### src/rtl/key_sw_io_responder_pkg.sv
`default_nettype none
// ============================================================================
//  Module   : io_map_pkg
//  Desc     : Shared I/O address map and register decode for the data bus.
//  Revision : 1.0  initial release
// ============================================================================
package io_map_pkg;

    localparam logic [15:0] IO_KDATA   = 16'hFFF0;
    localparam logic [15:0] IO_SDATA   = 16'hFFF2;
    localparam logic [15:0] IO_KCTRL   = 16'hFFF4;
    localparam logic [15:0] IO_KEVT    = 16'hFFF6;
    localparam logic [15:0] IO_LEDR    = 16'hFFF8;
    localparam logic [15:0] IO_LEDG    = 16'hFFFA;
    localparam logic [15:0] IO_HEX     = 16'hFFFC;
    localparam logic [15:0] IO_DEFAULT = 16'hDEAD;

    typedef enum logic [2:0] {
        SEL_NONE  = 3'd0,
        SEL_KDATA = 3'd1,
        SEL_SDATA = 3'd2,
        SEL_KCTRL = 3'd3,
        SEL_KEVT  = 3'd4
    } io_sel_e;

    typedef struct packed {
        logic       ovr;
        logic [3:0] evt;
    } kevt_t;

    function automatic io_sel_e io_decode(input logic [15:0] addr);
        io_sel_e sel;
        case (addr)
            IO_KDATA: sel = SEL_KDATA;
            IO_SDATA: sel = SEL_SDATA;
            IO_KCTRL: sel = SEL_KCTRL;
            IO_KEVT:  sel = SEL_KEVT;
            default:  sel = SEL_NONE;
        endcase
        return sel;
    endfunction

endpackage
`default_nettype wire

### src/rtl/key_sw_io_responder_if.sv
`default_nettype none
// ============================================================================
//  Module   : key_sw_io_responder_if
//  Desc     : CPU data-memory read/write path towards the I/O responder.
//  Revision : 1.0  initial release
// ============================================================================
interface key_sw_io_responder_if #(
    parameter int DBITS = 16
);
    logic [DBITS-1:0] ADDR;
    logic             RE;
    logic             WE;
    logic [DBITS-1:0] DIN;
    logic             HIT;
    logic [DBITS-1:0] DOUT;

    modport master (output ADDR, RE, WE, DIN, input  HIT, DOUT);
    modport slave  (input  ADDR, RE, WE, DIN, output HIT, DOUT);
endinterface
`default_nettype wire

### src/rtl/key_sw_io_responder_debouncer.sv
`default_nettype none
// ============================================================================
//  Module   : io_debouncer
//  Desc     : 2-flop synchroniser plus tick-sampled history filter per bit.
//  Revision : 1.0  initial release
// ============================================================================
module io_debouncer #(
    parameter int               WIDTH    = 4,
    parameter int               DB_DEPTH = 3,
    parameter logic [WIDTH-1:0] RST_VAL  = '0
) (
    input  wire logic             clk_i,
    input  wire logic             rst_ni,
    input  wire logic             tick_i,
    input  wire logic [WIDTH-1:0] raw_i,
    output logic      [WIDTH-1:0] db_o,
    output logic      [WIDTH-1:0] rise_o,
    output logic      [WIDTH-1:0] fall_o
);

    logic [WIDTH-1:0] sync1_q;
    logic [WIDTH-1:0] sync2_q;
    logic [WIDTH-1:0] db_q;
    logic [WIDTH-1:0] db_d;
    logic [WIDTH-1:0] hist_q [DB_DEPTH];
    logic [WIDTH-1:0] hist_d [DB_DEPTH];
    logic [WIDTH-1:0] all_hi;
    logic [WIDTH-1:0] all_lo;

    // The filter looks at the history including the sample taken this tick,
    // so the debounced bit moves on the same edge the last agreeing sample lands.
    always_comb begin
        for (int k = 0; k < DB_DEPTH; k++) begin
            hist_d[k] = hist_q[k];
        end
        db_d   = db_q;
        all_hi = '1;
        all_lo = '1;
        if (tick_i) begin
            hist_d[0] = sync2_q;
            for (int k = 1; k < DB_DEPTH; k++) begin
                hist_d[k] = hist_q[k-1];
            end
            for (int k = 0; k < DB_DEPTH; k++) begin
                all_hi = all_hi & hist_d[k];
                all_lo = all_lo & ~hist_d[k];
            end
            db_d = (db_q | all_hi) & ~all_lo;
        end
    end

    always_ff @(posedge clk_i or negedge rst_ni) begin
        if (!rst_ni) begin
            sync1_q <= RST_VAL;
            sync2_q <= RST_VAL;
            db_q    <= RST_VAL;
            for (int k = 0; k < DB_DEPTH; k++) begin
                hist_q[k] <= RST_VAL;
            end
        end else begin
            sync1_q <= raw_i;
            sync2_q <= sync1_q;
            db_q    <= db_d;
            for (int k = 0; k < DB_DEPTH; k++) begin
                hist_q[k] <= hist_d[k];
            end
        end
    end

    assign db_o   = db_q;
    assign rise_o = ~db_q & db_d;
    assign fall_o = db_q & ~db_d;

endmodule
`default_nettype wire

### src/rtl/key_sw_io_responder.sv
`default_nettype none
// ============================================================================
//  Module   : key_sw_io_responder
//  Desc     : Memory-mapped KEY/SW responder with debouncing and sticky events.
//  Revision : 1.0  initial release
// ============================================================================
module key_sw_io_responder
    import io_map_pkg::*;
#(
    parameter int DBITS    = 16,
    parameter int DB_TICK  = 50000,
    parameter int DB_DEPTH = 3
) (
    input  wire logic            CLK,
    input  wire logic            RESET_N,
    input  wire logic [3:0]      KEY,
    input  wire logic [9:0]      SW,
    key_sw_io_responder_if.slave bus
);

    localparam int PW = (DB_TICK > 1) ? $clog2(DB_TICK) : 1;

    logic [PW-1:0] presc_q;
    logic [PW-1:0] presc_d;
    logic          tick;

    logic [3:0]    key_db;
    logic [3:0]    key_rise;
    logic [3:0]    key_fall;
    logic [9:0]    sw_db;
    logic [9:0]    sw_rise_unused;
    logic [9:0]    sw_fall_unused;

    logic          kctrl_q;
    logic          kctrl_d;
    kevt_t         kevt_q;
    kevt_t         kevt_d;

    io_sel_e       sel;
    logic          upper_ok;
    logic [3:0]    qual;
    logic          clr;
    logic          din_unused;

    // Shared debounce prescaler
    always_comb begin
        tick    = (presc_q == PW'(DB_TICK - 1));
        presc_d = tick ? '0 : presc_q + PW'(1);
    end

    always_ff @(posedge CLK or negedge RESET_N) begin
        if (!RESET_N) begin
            presc_q <= '0;
        end else begin
            presc_q <= presc_d;
        end
    end

    io_debouncer #(
        .WIDTH    (4),
        .DB_DEPTH (DB_DEPTH),
        .RST_VAL  (4'hF)
    ) u_key_db (
        .clk_i  (CLK),
        .rst_ni (RESET_N),
        .tick_i (tick),
        .raw_i  (KEY),
        .db_o   (key_db),
        .rise_o (key_rise),
        .fall_o (key_fall)
    );

    io_debouncer #(
        .WIDTH    (10),
        .DB_DEPTH (DB_DEPTH),
        .RST_VAL  (10'h000)
    ) u_sw_db (
        .clk_i  (CLK),
        .rst_ni (RESET_N),
        .tick_i (tick),
        .raw_i  (SW),
        .db_o   (sw_db),
        .rise_o (sw_rise_unused),
        .fall_o (sw_fall_unused)
    );

    // Wider buses must carry zeros above bit 15 to hit the map.
    generate
        if (DBITS > 16) begin : g_wide_addr
            assign upper_ok = ~|bus.ADDR[DBITS-1:16];
        end else begin : g_narrow_addr
            assign upper_ok = 1'b1;
        end
    endgenerate

    assign din_unused = ^bus.DIN[DBITS-1:1];

    always_comb begin
        sel = upper_ok ? io_decode(16'(bus.ADDR)) : SEL_NONE;
    end

    // A fresh edge overrides a same-cycle clear; OVR only accumulates otherwise.
    always_comb begin
        qual    = key_fall | (key_rise & {4{kctrl_q}});
        clr     = bus.RE && (sel == SEL_KEVT);
        kctrl_d = kctrl_q;
        if (bus.WE && (sel == SEL_KCTRL)) begin
            kctrl_d = bus.DIN[0];
        end
        kevt_d.evt = (clr ? 4'h0 : kevt_q.evt) | qual;
        kevt_d.ovr = clr ? 1'b0 : (kevt_q.ovr | (|(qual & kevt_q.evt)));
    end

    always_ff @(posedge CLK or negedge RESET_N) begin
        if (!RESET_N) begin
            kctrl_q <= 1'b0;
            kevt_q  <= '0;
        end else begin
            kctrl_q <= kctrl_d;
            kevt_q  <= kevt_d;
        end
    end

    always_comb begin
        bus.HIT = (sel != SEL_NONE);
        case (sel)
            SEL_KDATA: bus.DOUT = DBITS'(key_db);
            SEL_SDATA: bus.DOUT = DBITS'(sw_db);
            SEL_KCTRL: bus.DOUT = DBITS'(kctrl_q);
            SEL_KEVT:  bus.DOUT = DBITS'(kevt_q);
            default:   bus.DOUT = DBITS'(IO_DEFAULT);
        endcase
    end

endmodule
`default_nettype wire

### src/flat_wrapper.sv
// flat-port wrapper written by rule: the top's interface ports become plain ports
module key_sw_io_responder_flat import io_map_pkg::*;
#(
    parameter int DBITS    = 16,
    parameter int DB_TICK  = 50000,
    parameter int DB_DEPTH = 3
)
  (CLK, RESET_N, KEY, SW, bus_ADDR, bus_RE, bus_WE, bus_DIN, bus_HIT, bus_DOUT);
  key_sw_io_responder_if #(.DBITS(DBITS)) bus_i ();
  input  wire logic CLK;
  input  wire logic RESET_N;
  input  wire logic [3:0] KEY;
  input  wire logic [9:0] SW;
  input wire logic [$bits(bus_i.ADDR)-1:0] bus_ADDR;
  input wire logic [$bits(bus_i.RE)-1:0] bus_RE;
  input wire logic [$bits(bus_i.WE)-1:0] bus_WE;
  input wire logic [$bits(bus_i.DIN)-1:0] bus_DIN;
  output wire logic [$bits(bus_i.HIT)-1:0] bus_HIT;
  output wire logic [$bits(bus_i.DOUT)-1:0] bus_DOUT;
  assign bus_i.ADDR = bus_ADDR;
  assign bus_i.RE = bus_RE;
  assign bus_i.WE = bus_WE;
  assign bus_i.DIN = bus_DIN;
  assign bus_HIT = bus_i.HIT;
  assign bus_DOUT = bus_i.DOUT;
  key_sw_io_responder #(.DBITS(DBITS), .DB_TICK(DB_TICK), .DB_DEPTH(DB_DEPTH)) u_core (.CLK(CLK), .RESET_N(RESET_N), .KEY(KEY), .SW(SW), .bus(bus_i));
endmodule
### config.mk
export PLATFORM = ihp-sg13g2
export DESIGN_NAME = key_sw_io_responder_flat
export DESIGN_NICKNAME = d
export VERILOG_FILES = /design/src/rtl/key_sw_io_responder_pkg.sv /design/src/rtl/key_sw_io_responder_if.sv /design/src/rtl/key_sw_io_responder_debouncer.sv /design/src/rtl/key_sw_io_responder.sv /design/src/flat_wrapper.sv
export SDC_FILE = /design/constraint.sdc
export NUM_CORES = 1
export LEC_CHECK = 0
export ABC_AREA = 1
export BUFFER_PORTS_ARGS = -buffer_cell sg13g2_buf_2
export CORE_MARGIN = 20
export CORE_UTILIZATION = 46
export DETAILED_ROUTE_END_ITERATION = 10
export PLACE_DENSITY = 0.69
export SYNTH_ARGS = -nofsm -noshare
export SYNTH_HDL_FRONTEND = slang
export SYNTH_SLANG_ARGS = --single-unit
### constraint.sdc
create_clock -name CLK -period 2.5 [get_ports CLK]
set_clock_uncertainty 0.2 [all_clocks]
set_input_delay 0.25 -clock CLK [delete_from_list [all_inputs] [get_ports CLK]]
set_output_delay 0.25 -clock CLK [all_outputs]
set_load 0.02 [all_outputs]
==> results of run 1 <==
routing by layer:
layer,share of wire,up-vias,routed length [microns]
Metal5,0,-,0
Metal2,0.56,1246,6339
Metal1,-,1525,-
Metal4,0.019,0,216
Metal3,0.42,34,4670
kinds of logic (layout without fill, tap and decap cells):
group,Yosys count,count (layout),share of synthesized area
and+or+nand+nor,143,143,0.1826
muxes,19,19,0.04913
AOI/OAI and AO/OA,45,45,0.05972
buffers and inverters,64,175,0.05276
DFF,92,92,0.6424
xor gates and xnor gates,6,6,0.01241
other,1,1,0.001034
Yosys cell counts (2+ instances only):
cell type,n
nand4_1,18
and2_1,3
buf_1,12
a21oi_1,23
nor2b_1,6
nor4_1,11
a22oi_1,4
inv_1,52
mux2_1,19
nand2b_1,2
nand3b_1,3
dfrbpq_1,92
nor3_2,3
xor2_1,3
nand3_1,12
nor3_1,9
o21ai_1,17
nand2_1,42
nand2_2,3
xnor2_1,3
nor2_1,26
and3_1,2
power by group through the flow:
stage	combinational, mW	clock, mW	sequential (mW)
after floorplan	0.00379	0	2.00
after global placement	0.0440	0	2.01
after detailed placement	0.0452	0	2.01
after CTS	0.0678	0.855	1.99
after global routing	0.0732	0.909	1.99
final	0.0674	0.832	1.99
worst min path at each step:
stage,start,end,cells after the start
finish,u_core.u_sw_db.sync1_q[9],u_core.u_sw_db.sync2_q[9],0
global route,u_core.u_sw_db.sync1_q[9],u_core.u_sw_db.sync2_q[9],0
CTS,u_core.u_sw_db.sync1_q[9],u_core.u_sw_db.sync2_q[9],0
detailed placement,u_core.u_key_db.sync1_q[2],u_core.u_key_db.sync2_q[2],0
global placement,u_core.u_sw_db.sync1_q[0],u_core.u_sw_db.sync2_q[0],0
floorplan,u_core.u_key_db.sync1_q[0],u_core.u_key_db.sync2_q[0],0
what timing repair did:
item,4_1_cts,5_1_grt
hold endpoints to repair,25,0
setup buffers,0,0
hold buffers,25,0
state kept, by name (all words and copies together) (netlist names), 5 cells and up:
name and flops:
u_core.kevt_q 5, u_core.presc_q 16, u_core.u_key_db.hist_q 8, u_core.u_sw_db.db_o 10
u_core.u_sw_db.hist_q 20, u_core.u_sw_db.sync1_q 10, u_core.u_sw_db.sync2_q 10
cell usage in the layout, fill, tap and decap left out, drive strengths merged, types with 17 or more instances in the layout:
cell          n
mux2         19
buf          94
nor2         26
dlygate4sd3  25
nand4        18
o21ai        17
a21oi        23
dfrbpq       92
inv          56
nand2        45
worst register-to-register path, stage by stage, from the launching register on:
cell and delay [ns]:
dfrbpq_1 0.22, nand2_2 0.09, nor3_2 0.13, buf_1 0.18
inv_1 0.10, nor3_1 0.41, nand4_1 0.24, a21oi_1 0.13
nor2_1 0.06, a21oi_1 0.07
area by class of cell:
| type | instances | area (sq um) |
|---|---|---|
| Fill cell | 721 | 5997 |
| Sequential cell | 92 | 4507 |
| Multi-Input combinational cell | 213 | 2132 |
| Timing Repair Buffer | 102 | 1060 |
| Clock buffer | 17 | 391.9 |
| Inverter | 52 | 283.0 |
| Clock inverter | 4 | 21.77 |
| Tie cell | 1 | 7.258 |
stage by stage:
stage | total power [mW] | cell area [sq um] | setup slack [ns] | hold slack (ns)
global route | 2.967 | 8402 | 0.3442 | 0.004781
finish | 2.886 | 8402 | 0.5517 | -0.001624
detailed placement | 2.051 | 7581 | 0.5371 | -0.01551
CTS | 2.909 | 8402 | 0.5400 | 0.002103
global placement | 2.049 | 7581 | 0.5846 | -0.01611
floorplan | 2.009 | 7016 | 0.7448 | -0.01642
==> qor.csv, run 1 <==
metric,value,unit
cts_resized,0,
path_buf_inv,2,
cp_top_family,simple AND/OR/NAND/NOR gates,
grtUsagemetal3,0.09170,
drc_errors,0,
synth_area_leaders,"dfrbpq_1, mux2_1, nand2_1",
status,"finished, violations left",
taps,0,
fin_tns_setup,0,ns
final_cell_count_no_fill,481,
insertion_delay,0.34,ns
period_share,0.7793,
io_pins,67,
cp_slowest_cell,nor3_1,
first_pass_iters,4,
cpPeakStageDelay,0.41,ns
vias_per_cell,5.832,
synth-main-ff-cell,dfrbpq_1,
synth-seq-area-share,0.6424,
track_usage,0.06034,
synth_warnings,1,
relSlewSlack,0.8090,
dpl.cell_count,435,
slew_violations,0,
fanout_violations,1,
hold_viol,1,
ctsLongestPathBuffers,2,
p_per_area,343.5,mW/mm^2
drv_cap,0,
wire_per_inst,23.34,microns
crit_type,flop to flop,
drtIter0Drc,107,
p_comb_frac,0.023,
metal2_usage,0.1562,
io_buffers,50,
fp.dieW,163.5,microns
finalWirelength,11.23,mm
cp-end-kind,flop,
avgSynthCellArea,18.96,sq um
via_count,2805,
die_area,0.02673,sq mm
netlist.area_leader.share,0.6424,
violations,"hold timing, fanout limit",
cts_buffers,17,
endpoint,u_core.kevt_q[4],
cts_tree,done,
rr_endpoint,u_core.kevt_q[4],
clkTransAtPathRegs,0.03,ns
cpMostUsedCell,a21oi_1,
grt_first_pass_wirelength,18.08,mm
cts_sinks,92,
grt_max_degree,17,
finalWeightedCongestion,0.4957,
metal4_usage,0.001202,
switching_share,0.1316,
cp-start-kind,flop,
cp_max_fo,8,
area_growth,19.76,%
root_buffer,buf_4,
antenna_cells,0,
crit_start,u_core.presc_q[0],
rr_worst_depth,9,
syn-num-nets,420,
leakagePower,431.8,nW
r2r_slack,0.55,ns
hold_slack,-0.001624,ns
finish.utilization,0.5835,
cts-htree-levels,4,
grt_setup_unrepaired,false,
worstHoldPathType,flop to flop,
r2r_start,u_core.presc_q[0],
seq_power_share,0.688,
p_clk_frac,0.288,
core,0.01440,sq mm
grt_overflow,0,
synth_cell_types,27,
required,2.51,ns
vdd_drop_max,3764,uV
antenna_found_initial,0,
crit_chain,"nand2_2, nor3_2, buf_1, inv_1, nor3_1, nand4_1, a21oi_1, nor2_1, a21oi_1",
arrival,1.96,ns
die_h,163.5,microns
postRouteAntennaNets,0,
synthCells,370,
p_int,2.506,mW
setup_viol,0,
p_sw,379.9,uW
top_usage_layer,Metal2,
fmax,513.3,MHz
path_depth,9,
worst_slew_pin_slew,0.4790,ns
dpl.hpwl,8.492,mm
drive_above_1_share,0.1559,
ys_seq_elements,92,
rows,31,
grt_pass1_vias,2866,
start_util,0.4873,
period_minus_slack,1.948,ns
syn-cell-area,0.007016,sq mm
synth_area_leader_cell,dfrbpq_1,
layout.nets,529,
Note: power is estimated with default switching activity, not from simulation.
==> inputs of run 2 (changes only) <==
--- a/config.mk
+++ b/config.mk
@@ -5,7 +5,7 @@
 export SDC_FILE = /design/constraint.sdc
 export NUM_CORES = 1
 export LEC_CHECK = 0
-export ABC_AREA = 1
+export ABC_AREA = 0
 export BUFFER_PORTS_ARGS = -buffer_cell sg13g2_buf_2
 export CORE_MARGIN = 20
 export CORE_UTILIZATION = 46
==> constraint.sdc (replaced) <==
create_clock -name CLK -period 2 [get_ports CLK]
set_clock_uncertainty 0.2 [all_clocks]
set_input_delay 0.2 -clock CLK [delete_from_list [all_inputs] [get_ports CLK]]
set_output_delay 0.2 -clock CLK [all_outputs]
set_load 0.02 [all_outputs]
==> run 2 against run 1 <==
Effect of this change:
- the flow still finishes with violations (hold timing, fanout limit)
- synthesized area rose by 2.8%
- sequential cell count unchanged
- cell count down 2.7%
- global-route usage shrank 0.47 points
- non-clock buffer count rose by 7
- final area up 2.6%
- via count down 0.61%
- critical path depth down 2
- count of clock-buffer cells in the layout stayed put
- routed wire length decreased by 4.2%
- critical path type unchanged
==> qor.csv, run 2 <==
metric,value,unit
insertion_delay,0.33,ns
clkTransAtPathRegs,0.03,ns
worstHoldPathType,flop to flop,
cp_max_fo,7,
track_usage,0.05568,
layout_common_cells,"dfrbpq_1, buf_2, nor2_1, dlygate4sd3_1, inv_1",
setup_viol,0,
p_comb_frac,0.028,
cts-htree-levels,4,
netlist.area_leader.share,0.6251,
syn-cell-area,0.007210,sq mm
fanout_violations,1,
die_area,0.02729,sq mm
io_buffers,50,
grt_first_pass_wirelength,17.32,mm
synth_most_common_cell,dfrbpq_1,
synth-seq-area-share,0.6251,
cp_slowest_cell,and4_1,
wire_per_inst,22.97,microns
syn-num-nets,401,
grt_setup_unrepaired,false,
start_util,0.4776,
regMostFlops,u_core.u_sw_db.hist_q,
highest_layer,Metal5,
synth_cell_types,30,
grt_pass1_vias,2855,
grt_max_degree,17,
rows,32,
wl_metal2,5.745,mm
synth_area_leader_cell,dfrbpq_1,
first_pass_iters,4,
core,0.01510,sq mm
synth_area_leaders,"dfrbpq_1, mux2_1, nor2_1",
largestRegisters,"u_core.u_sw_db.hist_q (20), u_core.presc_q (16)",
leakagePower,461.8,nW
fmax,573.9,MHz
ctsLongestPathBuffers,2,
period_share,0.8712,
violations,"hold timing, fanout limit",
status,"finished, violations left",
relSlewSlack,0.8635,
grt_overflow,0,
cp-end-kind,flop,
p_int,3.150,mW
fin_tns_setup,0,ns
vdd_drop_max,8608,uV
arrival,1.74,ns
switching_share,0.1320,
synth-main-ff-cell,dfrbpq_1,
area_growth,19.53,%
antenna_found_initial,0,
cts_sinks,92,
period_minus_slack,1.742,ns
drv_cap,0,
drive_above_1_share,0.1603,
synth_warnings,1,
cts_buffers,17,
postRouteAntennaNets,0,
hold_slack,-0.003346,ns
antenna_cells,0,
wl_metal4,114,microns
p_sw,479.1,uW
required,2.00,ns
synth_common_cells,"dfrbpq_1, nor2_1, mux2_1",
cts_resized,0,
drc_errors,0,
finalWeightedCongestion,0.4772,
crit_type,flop to flop,
layout.nets,516,
die_h,165.2,microns
largest_reg_flops,20,
drtIter0Drc,118,
p_clk_frac,0.286,
synthCells,351,
seq_power_share,0.686,
cp-start-kind,flop,
crit_chain,"nand3_1, nor2_1, and4_1, buf_1, buf_2, a21oi_1, nor3_1",
dr_wl_metal3,4.866,mm
root_buffer,buf_4,
dpl.hpwl,8.030,mm
io_pins,67,
via_count,2788,
avgSynthCellArea,20.54,sq um
finalWirelength,10.75,mm
fp.dieW,165.2,microns
vias_per_cell,5.957,
p_per_area,421.1,mW/mm^2
ys_seq_elements,92,
worst_slew_pin_slew,0.3422,ns
hold_viol,1,
taps,0,
layout_commonest_cell,dfrbpq_1,
slew_violations,0,
cpPeakStageDelay,0.31,ns
cts_tree,done,
## run 2: repair_timing
action | in CTS | in global routing
endpoints found under the hold margin | 32 | 0
hold buffers | 30 | 0
setup buffers | 0 | 0
## run 2: logic make-up (layout without fill, tap and decap cells)
kind of cell | Yosys count | count (layout) | share of synthesized area
AOI/OAI and AO/OA | 45 | 45 | 0.06261
xor gates and xnor gates | 15 | 15 | 0.03020
buffers and inverters | 38 | 155 | 0.04278
DFF | 92 | 92 | 0.6251
muxes | 26 | 26 | 0.06820
other | 1 | 1 | 0.001007
and+or+nand+nor | 134 | 134 | 0.1701
## run 2: layout make-up
| cell class | count | area (sq um) |
|---|---|---|
| inverter | 25 | 137.9 |
| multi-input combinational | 220 | 2388 |
| clock buffer | 17 | 391.9 |
| clock inverter | 4 | 21.77 |
| fill | 772 | 6477 |
| sequential | 92 | 4507 |
| timing repair buffer | 109 | 1165 |
| tie | 1 | 7.258 |
## run 2: per-layer routing
metal | GRT usage | vias up
Metal1 | - | 1525
Metal2 | 0.1361 | 1226
Metal3 | 0.09153 | 35
Metal4 | 0 | 2
Metal5 | 0 | -
## run 2: path summary, 6_finish.rpt
check / from / end / slack (ns) / depth (start not counted)
max in group asynchronous: RESET_N / u_core.u_sw_db.hist_q[27] / 0.83 / 5
worst max register to register: u_core.presc_q[0] / u_core.u_sw_db.db_o[7] / 0.26 / 7
worst min-delay path: u_core.u_sw_db.sync1_q[1] / u_core.u_sw_db.sync2_q[1] / -0.003 / 0
worst min register to register: u_core.u_sw_db.sync1_q[1] / u_core.u_sw_db.sync2_q[1] / -0.003 / 0
min in group asynchronous: RESET_N / u_core.presc_q[11] / 0.24 / 2
worst max-delay path: u_core.presc_q[0] / u_core.u_sw_db.db_o[7] / 0.26 / 7
## run 2: per-stage QoR
step | cells | instance area, sq um | worst slack [ns] | total power, mW | utilization
floorplan | 351 | 7210 | 0.2657 | 2.528 | -
global placement | 417 | 7715 | 0.2976 | 2.583 | 0.5111
detailed placement | 417 | 7715 | 0.2760 | 2.585 | 0.5111
CTS | 468 | 8618 | 0.2405 | 3.663 | 0.5709
global route | 468 | 8618 | 0.07975 | 3.739 | 0.5709
finish | 468 | 8618 | 0.2575 | 3.629 | 0.5709
## run 2: power by group through the flow
stage | sequential, mW | clock (mW) | combinational (mW)
after floorplan | 2.51 | 0 | 0.0138
after global placement | 2.51 | 0 | 0.0682
after detailed placement | 2.52 | 0 | 0.0696
after CTS | 2.49 | 1.07 | 0.102
after global routing | 2.49 | 1.14 | 0.110
final | 2.49 | 1.04 | 0.101
## run 2: worst max-delay path: cells and delay by family (launching register included)
kind | cells | cell delay [ns]
AO/OA/AOI/OAI | 1 | 0.09
buffers and inverters | 2 | 0.35
AND/OR/NAND/NOR | 4 | 0.74
flip-flops | 1 | 0.22
==> inputs of run 3 (changes only) <==
--- a/config.mk
+++ b/config.mk
@@ -7,9 +7,11 @@
 export LEC_CHECK = 0
 export ABC_AREA = 0
 export BUFFER_PORTS_ARGS = -buffer_cell sg13g2_buf_2
+export CORE_ASPECT_RATIO = 0.6
 export CORE_MARGIN = 20
 export CORE_UTILIZATION = 46
 export DETAILED_ROUTE_END_ITERATION = 10
+export MAX_ROUTING_LAYER = Metal4
 export PLACE_DENSITY = 0.69
 export SYNTH_ARGS = -nofsm -noshare
 export SYNTH_HDL_FRONTEND = slang
==> run 3 against run 2 <==
Effect of this change:
- the flow still finishes with violations (hold timing, fanout limit)
- maximum frequency rose by 4.3%
- largest power group unchanged
- combinational power hardly changed
- global-route usage is 2.8 points higher
- total power rose by 20%
==> qor.csv, run 3 (synthesis gave the netlist of run 2 again) <==
metric,value,unit
leakagePower,423.4,nW
hold_viol,1,
via_count,2815,
crit_start,u_core.presc_q[0],
slew_violations,0,
largestRegisters,"u_core.u_sw_db.hist_q (20), u_core.presc_q (16)",
grt_first_pass_wirelength,19.20,mm
grt_overflow,0,
violations,"hold timing, fanout limit",
root_buffer,buf_8,
r2r_start,u_core.presc_q[0],
r2r_slack,0.33,ns
finalWeightedCongestion,0.6935,
wire_per_inst,25.45,microns
cts_sinks,92,
fp.dieW,201.6,microns
taps,0,
worst_slew_pin_slew,0.3945,ns
period_share,0.8353,
vias_per_cell,5.977,
fanout_violations,1,
dpl.cell_count,418,
finalWirelength,11.99,mm
crit_type,flop to flop,
cp-start-kind,flop,
final_cell_count_no_fill,471,
die_area,0.02762,sq mm
required,1.97,ns
clkTransAtPathRegs,0.03,ns
io_pins,67,
dpl.hpwl,9.016,mm
ctsLongestPathBuffers,2,
endpoint,u_core.u_sw_db.db_o[1],
layout.nets,519,
layout_commonest_cell,dfrbpq_1,
area_growth,25.31,%
cts_resized,0,
layout_common_cells,"dfrbpq_1, buf_2, dlygate4sd3_1, nor2_1, inv_1",
start_util,0.4928,
cp_max_fo,5,
postRouteAntennaNets,0,
rows,24,
grt_max_degree,17,
status,"finished, violations left",
cts_buffers,17,
largest_reg_flops,20,
antenna_cells,0,
regMostFlops,u_core.u_sw_db.hist_q,
core,0.01463,sq mm
rr_endpoint,u_core.u_sw_db.db_o[1],
setup_viol,0,
relSlewSlack,0.8427,
cts_tree,done,
rr_worst_depth,6,
period_minus_slack,1.671,ns
drc_errors,0,
p_per_area,480.1,mW/mm^2
drive_above_1_share,0.1592,
cp-end-kind,flop,
drv_cap,0,
fmax,598.6,MHz
n_fill_cell,684,
fin_tns_setup,0,ns
grt_setup_unrepaired,false,
hold_slack,-0.001016,ns
cts-htree-levels,4,
io_buffers,50,
antenna_found_initial,0,
vdd_drop_max,12390,uV
worstHoldPathType,flop to flop,
drtIter0Drc,169,
track_usage,0.08361,
insertion_delay,0.30,ns
die_h,137.0,microns
grt_pass1_vias,3032,
arrival,1.64,ns
first_pass_iters,4,
run 3: changes by cell type in the layout (fill, tap and decap cells not counted), sizes merged:
cell	change
buf	+1
dlygate4sd3	+2
run 3: timing repair:
action / CTS / global route
setup buffers: 0 / 0
hold endpoints to repair: 32 / 0
hold buffers: 32 / 0
setup endpoints to repair: 0 / 0
run 3: where the power goes:
part           internal, mW  switching (mW)
Combinational        0.0597          0.0445
Sequential             2.49         0.00761
Clock                  1.20           0.537
run 3: how the worst min path moves through the flow:
stage | startpoint | end | depth (start not counted)
2_1_floorplan | u_core.u_key_db.sync1_q[0] | u_core.u_key_db.sync2_q[0] | 0
5_1_grt | u_core.u_sw_db.sync1_q[4] | u_core.u_sw_db.sync2_q[4] | 0
3_3_place_gp | u_core.u_sw_db.sync1_q[3] | u_core.u_sw_db.sync2_q[3] | 0
6_report | u_core.u_sw_db.sync1_q[4] | u_core.u_sw_db.sync2_q[4] | 0
4_1_cts | u_core.u_sw_db.sync1_q[4] | u_core.u_sw_db.sync2_q[4] | 0
3_5_place_dp | u_core.u_key_db.sync1_q[1] | u_core.u_key_db.sync2_q[1] | 0
run 3: metal layers:
metal   routed length, microns  track usage  part of all wire
Metal2                    6294       0.1430              0.53
Metal4                      92            0            0.0077
Metal3                    5597       0.1023              0.47
Metal5                       0            -                 0
run 3: cell type report:
type                    instances  area (sq um)  share of cell area
flip-flops and latches         92          4507              0.4988
inverters                      25         137.9             0.01526
clock inverters                 4         21.77            0.002410
clock buffers                  17         749.3             0.08293
multi-input cells             220          2388              0.2643
tie cells                       1         7.258           0.0008032
repair buffers                112          1225              0.1355
run 3: worst max-delay path, cell delays in order (launching register included):
cell and delay (ns):
dfrbpq_1 0.22, nand3_1 0.13, nor2_1 0.20, nand4_1 0.39, buf_4 0.19, nor4_1 0.13, nor3_1 0.07
run 3: per-stage QoR:
stage / total power [mW] / utilization / worst slack [ns] / hold slack [ns] / area [sq um]
detailed placement: 2.586 / 0.5291 / 0.3334 / -0.01578 / 7742
floorplan: 2.528 / - / 0.2657 / -0.01642 / 7210
global route: 4.442 / 0.6176 / 0.1642 / 0.006104 / 9036
CTS: 4.368 / 0.6176 / 0.3248 / 0.004294 / 9036
global placement: 2.584 / 0.5291 / 0.3886 / -0.01602 / 7742
finish: 4.338 / 0.6176 / 0.3293 / -0.001016 / 9036
